### src/rtl/fetch_unit.sv
// fetch_unit: single-outstanding instruction fetcher feeding a DEPTH-entry {pc, word} buffer
module fetch_unit #(
  parameter int ADDR_W = 32,
  parameter logic [ADDR_W-1:0] RESET_VECTOR = ADDR_W'(32'h0040_0000),
  parameter int DEPTH = 4
) (
  input  logic              clock,
  input  logic              reset,
  output logic              imem_req_valid,
  output logic [ADDR_W-1:0] imem_req_addr,
  input  logic              imem_req_ready,
  input  logic              imem_rsp_valid,
  input  logic [31:0]       imem_rsp_data,
  input  logic              redirect_valid,
  input  logic [ADDR_W-1:0] redirect_target,
  output logic              inst_valid,
  output logic [31:0]       inst_data,
  output logic [ADDR_W-1:0] inst_pc,
  input  logic              inst_ready
);
  localparam int AW = $clog2(DEPTH);
  localparam int CW = $clog2(DEPTH + 1);
  typedef enum logic [1:0] {S_REQ, S_WAIT, S_DROP} state_t;
  state_t state, state_n;
  logic [ADDR_W-1:0] pc, addr, target;
  logic hold, stale, accept, push, pop;
  logic [AW-1:0] rp, wp;
  logic [CW-1:0] count;
  logic [ADDR_W-1:0] pc_mem [DEPTH];
  logic [31:0] word_mem [DEPTH];
  always_comb begin
    target = redirect_target & ~ADDR_W'(3);
    imem_req_valid = !reset && state == S_REQ && (hold || count < CW'(DEPTH));
    imem_req_addr = hold ? addr : pc;
    accept = imem_req_valid && imem_req_ready;
    push = state == S_WAIT && imem_rsp_valid && !redirect_valid;
    inst_valid = count != '0;
    pop = inst_valid && inst_ready && !redirect_valid;
    inst_data = inst_valid ? word_mem[rp] : '0;
    inst_pc = inst_valid ? pc_mem[rp] : '0;
    state_n = state == S_REQ  ? (accept ? ((redirect_valid || stale) ? S_DROP : S_WAIT) : S_REQ) :
              state == S_WAIT ? (imem_rsp_valid ? S_REQ : (redirect_valid ? S_DROP : S_WAIT)) :
                                (imem_rsp_valid ? S_REQ : S_DROP);
  end
  // a request still in flight across reset must have its response swallowed afterwards
  always_ff @(posedge clock) begin
    if (reset) begin
      state <= (state != S_REQ && !imem_rsp_valid) ? S_DROP : S_REQ;
      pc <= RESET_VECTOR;
      count <= '0;
      rp <= '0;
      wp <= '0;
      hold <= 1'b0;
      stale <= 1'b0;
    end else begin
      state <= state_n;
      pc <= redirect_valid ? target : (accept && !stale) ? pc + ADDR_W'(4) : pc;
      hold <= imem_req_valid && !imem_req_ready;
      stale <= imem_req_valid && !imem_req_ready && (stale || redirect_valid);
      rp <= pop ? rp + AW'(1) : rp;
      wp <= redirect_valid ? rp : push ? wp + AW'(1) : wp;
      count <= redirect_valid ? '0 : count + CW'(push) - CW'(pop);
    end
  end
  always_ff @(posedge clock) begin
    if (imem_req_valid && !hold) addr <= pc;
    if (push) begin
      pc_mem[wp] <= addr;
      word_mem[wp] <= imem_rsp_data;
    end
  end
endmodule

### config.mk
export PLATFORM = asap7
export DESIGN_NAME = fetch_unit
export DESIGN_NICKNAME = d
export VERILOG_FILES = /design/src/rtl/fetch_unit.sv
export SDC_FILE = /design/constraint.sdc
export NUM_CORES = 1
export LEC_CHECK = 0
export BUFFER_PORTS_ARGS = -buffer_cell BUFx2_ASAP7_75t_R
export CAP_MARGIN = 20
export CORE_MARGIN = 0.5
export CORE_UTILIZATION = 35
export CORNER = TC
export DETAILED_ROUTE_END_ITERATION = 8
export SYNTH_ARGS = -nofsm -noshare
export SYNTH_HDL_FRONTEND = slang
export SYNTH_SLANG_ARGS = --single-unit
### constraint.sdc
# times in ps, capacitances in fF
create_clock -name clock -period 458 [get_ports clock]
set_input_delay 91.6 -clock clock [delete_from_list [all_inputs] [get_ports clock]]
set_output_delay 91.6 -clock clock [all_outputs]
set_load 1 [all_outputs]
==> results by group, run 1 <==
Timing
  • WHS: 21.38 ps
  • Max Slew Vio Count: 0
  • Endpoints failing setup: 8
  • TNS Setup: -87.16 ps
  • Final Hold Viols: 0
  • PnR worst setup slack: -15.74 ps
  • Fraction of the cycle the final worst path needs: 103.4%
  • Setup Skew: 8.454 ps
  • Unrepaired setup endpoints after global routing: true
  • Rel. slew slack: 49.83%
  • Min Tclk post-route: 473.7 ps
  • Fmax: 2111 MHz
  • Slew @ Worst Pin: 160.5 ps

Yosys
  • Mean post-synth cell area: 0.1255 um^2
  • Post-synthesis instance area: 229.2 um^2
  • Synth Register Bits: 321
  • Synth warn: 1
  • Cell variety after synth: 33
  • Seq/Total Area, Yosys: 40.84%
  • Post-Synthesis Cells: 1827

Pwr
  • P_int: 1.616 mW
  • Clock power frac: 32.2%
  • Pleak: 246.1 nW
  • Sw Share: 25.66%
  • Register share of total power: 51.0%
  • Overall Power: 2.174 mW
  • Maximum VDD drop: 3.180 mV
  • Net switching power: 0.5579 mW
  • Pwr per Cell Area: 8729 nW/um^2
  • Logic pwr share: 16.8%

Critical path
  • R2R depth: 5
  • Crit Reg-Reg Endpoint: pc[24]$_SDFFE_PP0P_
  • Worst Path Required: 366 ps
  • Crit path cell chain: BUFx24 -> OA211x2 -> OA21x2 -> BUFx2
  • Worst setup path endpoint: inst_data[6]
  • Worst setup SP type: register
  • Cell count along the critical path: 4
  • WS Path Type: register to output pin
  • CP bufs+invs: 2
  • Critical Path Sink Type: output pin
  • Delay-heaviest family, CP: flip-flops
  • CP max FO: 88
  • CP max stage cell: DFFHQNx3
  • Crit path largest cell delay: 90 ps
  • Worst path arrival time: 382 ps
  • Worst flop-to-flop path startpoint: pc[2]$_SDFFE_PP0P_
  • Worst R2R Setup Slack: 64 ps

Global routing
  • GR Overflow Total: 0
  • Gr usage total: 8.329%
  • First-pass GRT wire length: 7627 um
  • Vias in the first global route: 14273
  • Largest net degree at the start of global routing: 89

CTS
  • CTS tree: done
  • Worst skew pair latency: 90 ps
  • Inserted Clock Buffers: 20
  • Root buffer cell: BUFx8
  • Clock buffer depth: 3
  • Clock sinks: 321
  • CTS H-tree depth: 1
  • CTS Hold Buffers Added: 0
  • Reg clk slew, reported paths: 21 ps

Status
  • Violated checks: setup timing
  • Outcome: complete, but fails checks

Finish
  • Layout cell share with drive strength beyond 1: 38.66%
  • Layout fillers: 3149
  • Ant diodes: 0
  • Commonest non-fill, non-tap cell in the layout: DFFHQNx1
  • Most frequent cells in the layout: DFFHQNx1 (318), NAND2x1 (233), OA21x2 (192)
  • Layout Area Growth over Synthesis: 8.670%
  • Final core utilization: 38.42%
  • Non-filler instance count after layout: 2132
  • Nets: 1952
  • Design area: 249.1 um^2

Drt
  • M3 Wirelength: 2372 um
  • Post-DRT Antenna Nets: 0
  • DR vias: 15574
  • Average wire per standard cell: 2.327 um
  • Wire length on M4: 421 um
  • DRC Markers: 0
  • Routed WL: 4962 um
  • DRT M2 WL: 2075 um
  • Vias/cell: 7.305
  • DR pass1 iterations: 4
  • 1st-iter DRT viols: 364

Placement
  • Routability cong.: 0.5463
  • Placed insts: 2093
  • IO buf count: 161
  • HPWL after detailed placement: 3293 um
  • Post-Place Setup Slack: 63.86 ps
  • Cell Area, Placed: 239.5 um^2

Floorplanning
  • Site row count: 94
  • Die area: 707.0 um^2
  • Core footprint: 648.3 um^2
  • Die height: 26.59 um
  • Initial Util: 35.36%
  • Die W: 26.59 um
  • # IOs: 168

Min path
  • Worst hold path type: primary input to register

Run
  • Number of max-cap violations: 0
sequential cells by signal (all words and copies together) (netlist names), named ones only:
name and flops:
word_mem 128, pc_mem 120, pc 30, count 3
rp 2, wp 2, stale 1, hold 1
state 2, addr 30
power by group through the flow:
stage / Clock (mW) / Combinational [mW] / Sequential (mW)
6_report: 0.701 / 0.365 / 1.11
5_1_grt: 0.730 / 0.385 / 1.11
4_1_cts: 0.708 / 0.366 / 1.11
3_5_place_dp: 0 / 0.365 / 1.14
3_3_place_gp: 0 / 0.361 / 1.14
2_1_floorplan: 0 / 0.358 / 1.09
worst min-delay path: stages:
cell     delay (ps)
BUFx2            16
OAI21x1          11
AOI21x1           9
how the worst min path moves through the flow:
stage                              endpoint  cells after the start                     from
floorplan           pc_mem[0][10]$_DFFE_PP_                      1  pc_mem[0][10]$_DFFE_PP_
global placement    pc_mem[1][29]$_DFFE_PP_                      1  pc_mem[1][29]$_DFFE_PP_
detailed placement   pc_mem[0][9]$_DFFE_PP_                      1   pc_mem[0][9]$_DFFE_PP_
CTS                      pc[6]$_SDFFE_PP0P_                      3       redirect_target[6]
global route             pc[6]$_SDFFE_PP0P_                      3       redirect_target[6]
finish                   pc[6]$_SDFFE_PP0P_                      3       redirect_target[6]
cells by family after synthesis:
kind of cell / Yosys count / synth area share, %
other: 1 / 0.01908
AO/OA/AOI/OAI: 597 / 27.77
XOR/XNOR: 8 / 0.5598
buffers and inverters: 336 / 8.670
AND/OR/NAND/NOR: 564 / 22.14
flip-flops: 321 / 40.84
routing by layer:
metal  global-route usage [%]  up-vias  share of wire [%]
M4                      2.232      100                8.5
M3                      16.76      712                 48
M5                      1.043        0                1.9
M1                          -     6191                  -
M6                          0        0                  0
M2                      20.43     8571                 42
M7                          0        -                  0
synth_stat cells:
library cell / count / area, um^2
DFFHQNx1: 321 / 93.60
NAND2x1: 233 / 20.38
OA21x2: 192 / 19.60
BUFx2: 167 / 12.17
INVx1: 166 / 7.261
AO21x1: 150 / 13.12
AND2x2: 143 / 12.51
OA211x2: 136 / 15.86
AOI21x1: 84 / 9.798
NOR2x1: 75 / 6.561
AND3x1: 37 / 3.237
OR4x1: 24 / 2.449
OR3x1: 21 / 1.837
OR5x1: 8 / 0.9331
NOR3x1: 7 / 1.123
AO32x1: 6 / 0.6998
AOI211x1: 6 / 1.050
OAI21x1: 6 / 0.6998
OR2x2: 6 / 0.5249
XNOR2x2: 6 / 0.9623
AND4x1: 5 / 0.5103
AO22x1: 5 / 0.6561
OA31x2: 4 / 0.8748
AND5x1: 3 / 0.3499
AO221x1: 3 / 0.4374
BUFx6f: 3 / 0.4374
NAND3x1: 2 / 0.3208
OAI22x1: 2 / 0.2916
XOR2x2: 2 / 0.3208
AO211x2: 1 / 0.2333
AO21x2: 1 / 0.1021
OA221x2: 1 / 0.2333
TIELOx1: 1 / 0.04374
area by class of cell:
type / count / area, um^2 / area share (%)
clock buffer: 34 / 8.690 / 3.489
clock inverter: 2 / 0.4228 / 0.1698
inverter: 166 / 7.305 / 2.933
multi-input combinational: 1169 / 115.7 / 46.44
sequential: 321 / 93.66 / 37.60
tap: 236 / 6.882 / 2.763
tie: 4 / 0.1750 / 0.07025
timing repair buffer: 200 / 16.26 / 6.527
what timing repair did:
| action | 4_1_cts | 5_1_grt |
|---|---|---|
| endpoints found under the setup margin | 7 | 61 |
| resized for setup | 2 | 6 |
| pin swaps | 0 | 6 |
| setup buffers | 0 | 3 |
| endpoints found under the hold margin | 0 | 0 |
No activity file was read; power rests on OpenSTA's default activity.
==> run 2, diff against run 1 <==
--- a/config.mk
+++ b/config.mk
@@ -9,6 +9,8 @@
 export CAP_MARGIN = 20
+export CORE_ASPECT_RATIO = 1.2
 export CORE_MARGIN = 0.5
-export CORE_UTILIZATION = 35
+export CORE_UTILIZATION = 65
 export CORNER = TC
 export DETAILED_ROUTE_END_ITERATION = 8
+export PLACE_DENSITY = 0.88
 export SYNTH_ARGS = -nofsm -noshare
==> constraint.sdc (replaced) <==
# times in ps, capacitances in fF
create_clock -name clock -period 458 [get_ports clock]
set_input_delay 22.9 -clock clock [delete_from_list [all_inputs] [get_ports clock]]
set_output_delay 22.9 -clock clock [all_outputs]
set_load 1 [all_outputs]
==> results by group, run 2 (synthesized netlist as in run 1, its figures left out) <==
Min path
  • Worst min-delay path startpoint: imem_rsp_data[19]
  • Worst hold path type: primary input to register
  • Hold depth: 5 (+2)
  • Hold Path Sink: word_mem[1][19]$_DFFE_PP_

Timing
  • TNS Setup: 0 ps (+87.16 ps)
  • Fmax: 2213 MHz (+4.8%)
  • Fraction of the cycle the final worst path needs: 98.66% (-4.8 points)
  • Final Hold Viols: 0 (unchanged)
  • Setup Skew: 7.495 ps (-0.9590 ps)
  • Min Tclk post-route: 451.9 ps (-21.89 ps)
  • Unrepaired setup endpoints after global routing: false
  • Slew @ Worst Pin: 306.9 ps (+146.4 ps)
  • Max Slew Vio Count: 0 (unchanged)
  • Rel. slew slack: 4.095% (-46 points)
  • Endpoints failing setup: 0 (-8)

Global routing
  • Gr usage total: 14.90% (+6.6 points)
  • Largest net degree at the start of global routing: 169 (+90%)
  • GR Overflow Total: 0 (unchanged)
  • First-pass GRT wire length: 7654 um (+0.35%)
  • Vias in the first global route: 16037 (+12%)

CTS
  • CTS H-tree depth: 2 (+1)
  • Worst skew pair latency: 98 ps (+8 ps)
  • Reg clk slew, reported paths: 17 ps (-4 ps)
  • CTS tree: done
  • Inserted Clock Buffers: 37 (+85%)
  • Clock buffer depth: 3 (unchanged)
  • Root buffer cell: BUFx4
  • Clock sinks: 321 (unchanged)

Drt
  • Routed WL: 4891 um (-1.4%)
  • Post-DRT Antenna Nets: 0 (unchanged)
  • Vias/cell: 7.555 (+3.4%)
  • DRC Markers: 0 (unchanged)
  • Average wire per standard cell: 2.127 um (-8.6%)
  • DR pass1 iterations: 4 (unchanged)
  • DR vias: 17376 (+12%)
  • 1st-iter DRT viols: 406 (+12%)

Finish
  • Most flop-heavy register: word_mem
  • Reg area: 93.65 um^2 (about the same)
  • Ant diodes: 0 (unchanged)
  • Largest register FFs: 128 (unchanged)
  • Layout Area Growth over Synthesis: 14.36%
  • Largest regs: word_mem: 128 flops, pc_mem: 120 flops
  • Commonest non-fill, non-tap cell in the layout: BUFx2
  • Multi-input logic area: 115.7 um^2 (unchanged)
  • Layout cell share with drive strength beyond 1: 45.76% (+7.1 points)
  • Most frequent cells in the layout: BUFx2 (410), DFFHQNx1 (319), NAND2x1 (233)
  • Layout fillers: 1531 (-51%)
  • Nets: 2193 (+12%)

Floorplanning
  • # IOs: 168 (unchanged)
  • Die W: 18.14 um (-32%)
  • Die height: 21.57 um (-19%)
  • Initial Util: 65.46% (+30 points)
  • Die area: 391.3 um^2 (-45%)
  • Site row count: 76 (-19%)
  • Core footprint: 350.2 um^2 (-46%)

Pwr
  • Pleak: 257.2 nW (+4.5%)
  • Maximum VDD drop: 2.768 mV (-13%)
  • Overall Power: 2.186 mW (+0.53%)
  • Pwr per Cell Area: 8339 nW/um^2 (-4.5%)

Run
  • Number of max-cap violations: 0 (unchanged)

Critical path
  • WS Path Type: register to output pin
  • Worst flop-to-flop path startpoint: pc[2]$_SDFFE_PP0P_
  • Critical Path Sink Type: output pin
  • Worst path arrival time: 429 ps (+47 ps)
  • Worst R2R Setup Slack: 48 ps (-16 ps)
  • CP max FO: 168 (+91%)
  • Worst setup SP type: register
  • Crit Reg-Reg Endpoint: pc[20]$_SDFFE_PP0P_
  • R2R depth: 6 (+1)
  • Worst Path Required: 435 ps (+69 ps)

Placement
  • IO buf count: 161 (unchanged)
  • Routability cong.: 0.5551 (+1.6%)
  • HPWL after detailed placement: 2851 um (-13%)

Status
  • Outcome: completed
==> run 2: critical path: stages (launching register included) <==
cell and delay (ps):
DFFHQNx3 73, BUFx10 39, OA211x2 84, OA21x2 27
BUFx2 19
==> run 2: repair_timing <==
item / in CTS / in global routing
hold buffers: 227 / 10
setup buffers: 0 / 0
gates resized for setup: 0 / 0
hold endpoints to repair: 169 / 10
endpoints found under the setup margin: 0 / 0
==> run 2: through the flow <==
stage          cell area [um^2]  hold WS (ps)  utilization [%]  setup WS (ps)  std cells
6_report                  262.1         4.352            74.86          6.146       2300
5_1_grt                   262.1       0.01960            74.86          9.757       2300
4_1_cts                   261.4       0.05515            74.65          30.96       2290
3_5_place_dp              235.7         49.29            67.31          81.30       1999
3_3_place_gp              235.7         47.99            67.31          83.75       1999
2_1_floorplan             229.3         29.91                -          135.6       1830
==> run 2: report_power, final <==
group	leakage (nW)	total, mW	switching, mW	internal, mW
combinational	174	0.420	0.160	0.260
clock	11.9	0.654	0.290	0.364
sequential	71.1	1.11	0.115	0.997
total	257	2.19	0.564	1.62
==> run 2: how the worst max path moves through the flow <==
| stage | endpoint | depth (start not counted) | slack, ps |
|---|---|---|---|
| floorplan | pc[25]$_SDFFE_PP0P_ | 8 | 136 |
| global placement | pc[24]$_SDFFE_PP0P_ | 5 | 84 |
| detailed placement | pc[24]$_SDFFE_PP0P_ | 5 | 81 |
| CTS | imem_req_addr[29] | 6 | 31 |
| global route | inst_data[8] | 4 | 10 |
| finish | inst_data[9] | 4 | 6 |
==> run 2: routing by layer <==
| layer | global-route usage (%) | vias to the layer above | wire length, um |
|---|---|---|---|
| M1 | - | 6684 | - |
| M2 | 32.89 | 9302 | 1631 |
| M3 | 33.40 | 1237 | 2585 |
| M4 | 2.892 | 153 | 549 |
| M5 | 2.881 | 0 | 125 |
| M6 | 0 | 0 | 0 |
| M7 | 0 | - | 0 |
==> run 2: cell type report <==
cell class                 instances  share of cell area (%)
sequential                       321                   35.73
clock buffer                      63                   3.465
timing repair buffer             424                   12.11
multi-input combinational       1169                   44.13
inverter                         166                   2.776
tie                                4                 0.06675
clock inverter                     1                 0.02781
tap                              152                   1.691
==> run 3, diff against run 2 <==
CORE_ASPECT_RATIO = not set   (was 1.2)
RECOVER_POWER = 50   (was not set)
==> results by group, run 3 (synthesized netlist as in run 1, its figures left out) <==
Timing
  • Final Hold Viols: 0 (unchanged)
  • Rel. slew slack: 5.388% (+1.3 points)
  • Setup Skew: 6.784 ps (-0.7103 ps)
  • Fraction of the cycle the final worst path needs: 100.6% (+1.9 points)
  • Slew @ Worst Pin: 302.8 ps (-4.139 ps)
  • Unrepaired setup endpoints after global routing: false
  • WHS: 4.023 ps (-0.3285 ps)
  • Fmax: 2171 MHz (-1.9%)
  • PnR worst setup slack: -2.536 ps (-8.682 ps)
  • Endpoints failing setup: 5 (+5)
  • Min Tclk post-route: 460.5 ps (+8.682 ps)
  • Max Slew Vio Count: 0 (unchanged)

Critical path
  • CP bufs+invs: 2 (unchanged)
  • Worst Path Required: 435 ps (about the same)
  • Worst R2R Setup Slack: 49 ps (about the same)
  • CP max stage cell: OA211x2
  • Crit path cell chain: BUFx24 -> OA211x2 -> OA21x2 -> BUFx2
  • Crit path largest cell delay: 84 ps (about the same)
  • R2R depth: 6 (unchanged)
  • Worst flop-to-flop path startpoint: pc[2]$_SDFFE_PP0P_
  • Critical Path Sink Type: output pin
  • Worst setup SP type: register
  • WS Path Type: register to output pin
  • Crit Reg-Reg Endpoint: pc[20]$_SDFFE_PP0P_
  • Delay-heaviest family, CP: compound AO/OA/AOI/OAI gates
  • Worst path arrival time: 438 ps (+9 ps)
  • CP max FO: 248 (+48%)

Min path
  • Hold Path Sink: word_mem[0][7]$_DFFE_PP_
  • Worst min-delay path startpoint: imem_rsp_data[7]
  • Worst hold path type: primary input to register
  • Hold depth: 5 (unchanged)

Pwr
  • Maximum VDD drop: 2.880 mV (+4.1%)
  • Pwr per Cell Area: 8340 nW/um^2 (about the same)
  • Overall Power: 2.178 mW (-0.38%)
  • Pleak: 256.4 nW (-0.33%)

Drt
  • Average wire per standard cell: 2.054 um (-3.4%)
  • Post-DRT Antenna Nets: 0 (unchanged)
  • Routed WL: 4685 um (-4.2%)
  • 1st-iter DRT viols: 442 (+8.9%)
  • DR vias: 17127 (-1.4%)
  • DR pass1 iterations: 4 (unchanged)
  • Vias/cell: 7.509 (-0.61%)
  • DRC Markers: 0 (unchanged)

Finish
  • Most frequent cells in the layout: BUFx2 (414), DFFHQNx1 (318), NAND2x1 (233)
  • Design area: 261.1 um^2 (-0.39%)
  • Layout Area Growth over Synthesis: 13.92%
  • Commonest non-fill, non-tap cell in the layout: BUFx2
  • Final core utilization: 75.01% (+0.15 points)
  • Non-filler instance count after layout: 2281 (-0.83%)
  • Ant diodes: 0 (unchanged)
  • Layout cell share with drive strength beyond 1: 45.68% (-0.080 points)
  • Most flop-heavy register: word_mem
  • Nets: 2185 (-0.36%)
  • Largest register FFs: 128 (unchanged)
  • Largest regs: word_mem: 128 flops, pc_mem: 120 flops

Status
  • Violated checks: setup timing
  • Outcome: complete, but fails checks

CTS
  • Worst skew pair latency: 96 ps (about the same)
  • Inserted Clock Buffers: 38 (+2.7%)
  • Root buffer cell: BUFx4
  • Clock buffer depth: 3 (unchanged)
  • CTS tree: done
  • Reg clk slew, reported paths: 16 ps (about the same)
  • Clock sinks: 321 (unchanged)
  • PostCTS Resize Cnt: 0 (unchanged)
  • CTS H-tree depth: 2 (unchanged)

Placement
  • Cell Area, Placed: 235.7 um^2 (about the same)
  • HPWL after detailed placement: 2792 um (-2.1%)
  • IO buf count: 161 (unchanged)
  • Routability cong.: 0.5500 (-0.92%)
  • Placed insts: 1987 (-0.60%)

Floorplanning
  • Die height: 19.78 um (-8.3%)
  • Die area: 391.1 um^2 (about the same)
  • Core footprint: 348.1 um^2 (-0.59%)
  • # IOs: 168 (unchanged)
  • Initial Util: 65.85% (+0.39 points)
  • Site row count: 69 (-9.2%)
  • Die W: 19.78 um (+9.0%)

Global routing
  • Gr usage total: 14.29% (-0.61 points)
  • First-pass GRT wire length: 7433 um (-2.9%)
  • Vias in the first global route: 15928 (-0.68%)
  • GR Overflow Total: 0 (unchanged)
  • Largest net degree at the start of global routing: 249 (+47%)

Run
  • Number of max-cap violations: 0 (unchanged)
run 3: cell types whose count changed in the layout (fill, tap and decap cells not counted), sizes merged:
cell  change
BUF       -6
INV       +1
run 3: worst max-delay path by stage:
stage,cells past startpoint,to,slack [ps],startpoint
after floorplan,8,pc[25]$_SDFFE_PP0P_,136,pc[2]$_SDFFE_PP0P_
after global placement,5,pc[24]$_SDFFE_PP0P_,83,pc[2]$_SDFFE_PP0P_
after detailed placement,5,pc[24]$_SDFFE_PP0P_,82,pc[2]$_SDFFE_PP0P_
after CTS,6,imem_req_addr[16],34,hold$_SDFF_PP0_
after global routing,6,imem_req_addr[16],9,hold$_SDFF_PP0_
final,4,inst_data[20],-3,register
run 3: worst register-to-register path: cells and delay by family, from the launching register on:
family	cells	stage delay (ps)
buffers and inverters	1	21
AOI/OAI and AO/OA	2	50
DFF	1	75
and+or+nand+nor	3	248
run 3: final cells by class:
class | count | area (um^2)
Multi-Input combinational cell | 1169 | 115.7
Sequential cell | 321 | 93.66
Fill cell | 1570 | 86.98
Timing Repair Buffer | 415 | 31.01
Clock buffer | 66 | 9.127
Inverter | 166 | 7.275
Tap cell | 138 | 4.024
Tie cell | 4 | 0.1750
Clock inverter | 2 | 0.1458
run 3: report_power, final:
group	internal (mW)	leakage [nW]	switching (mW)	total, mW
registers	0.997	71.2	0.115	1.11
logic	0.257	173	0.156	0.413
clock network	0.361	11.9	0.291	0.652
total	1.62	256	0.562	2.18
run 3: metal layers:
metal / up-vias / track usage [%] / wire (um)
M4: 164 / 2.985 / 536
M3: 1154 / 31.03 / 2392
M5: 0 / 2.924 / 126
M7: - / 0 / 0
M6: 0 / 0 / 0
M2: 9138 / 32.33 / 1631
M1: 6671 / - / -
run 3: what timing repair did:
action                                  in CTS  in global routing
hold buffers                               220                  6
endpoints found under the setup margin       0                 11
setup buffers                                0                  0
hold endpoints to repair                   169                  6
run 3: stage by stage:
step	setup WS [ps]	TNS, ps
floorplan	135.6	0
global placement	83.36	0
detailed placement	81.52	0
CTS	34.45	0
global route	8.776	0
finish	-2.536	-9.653
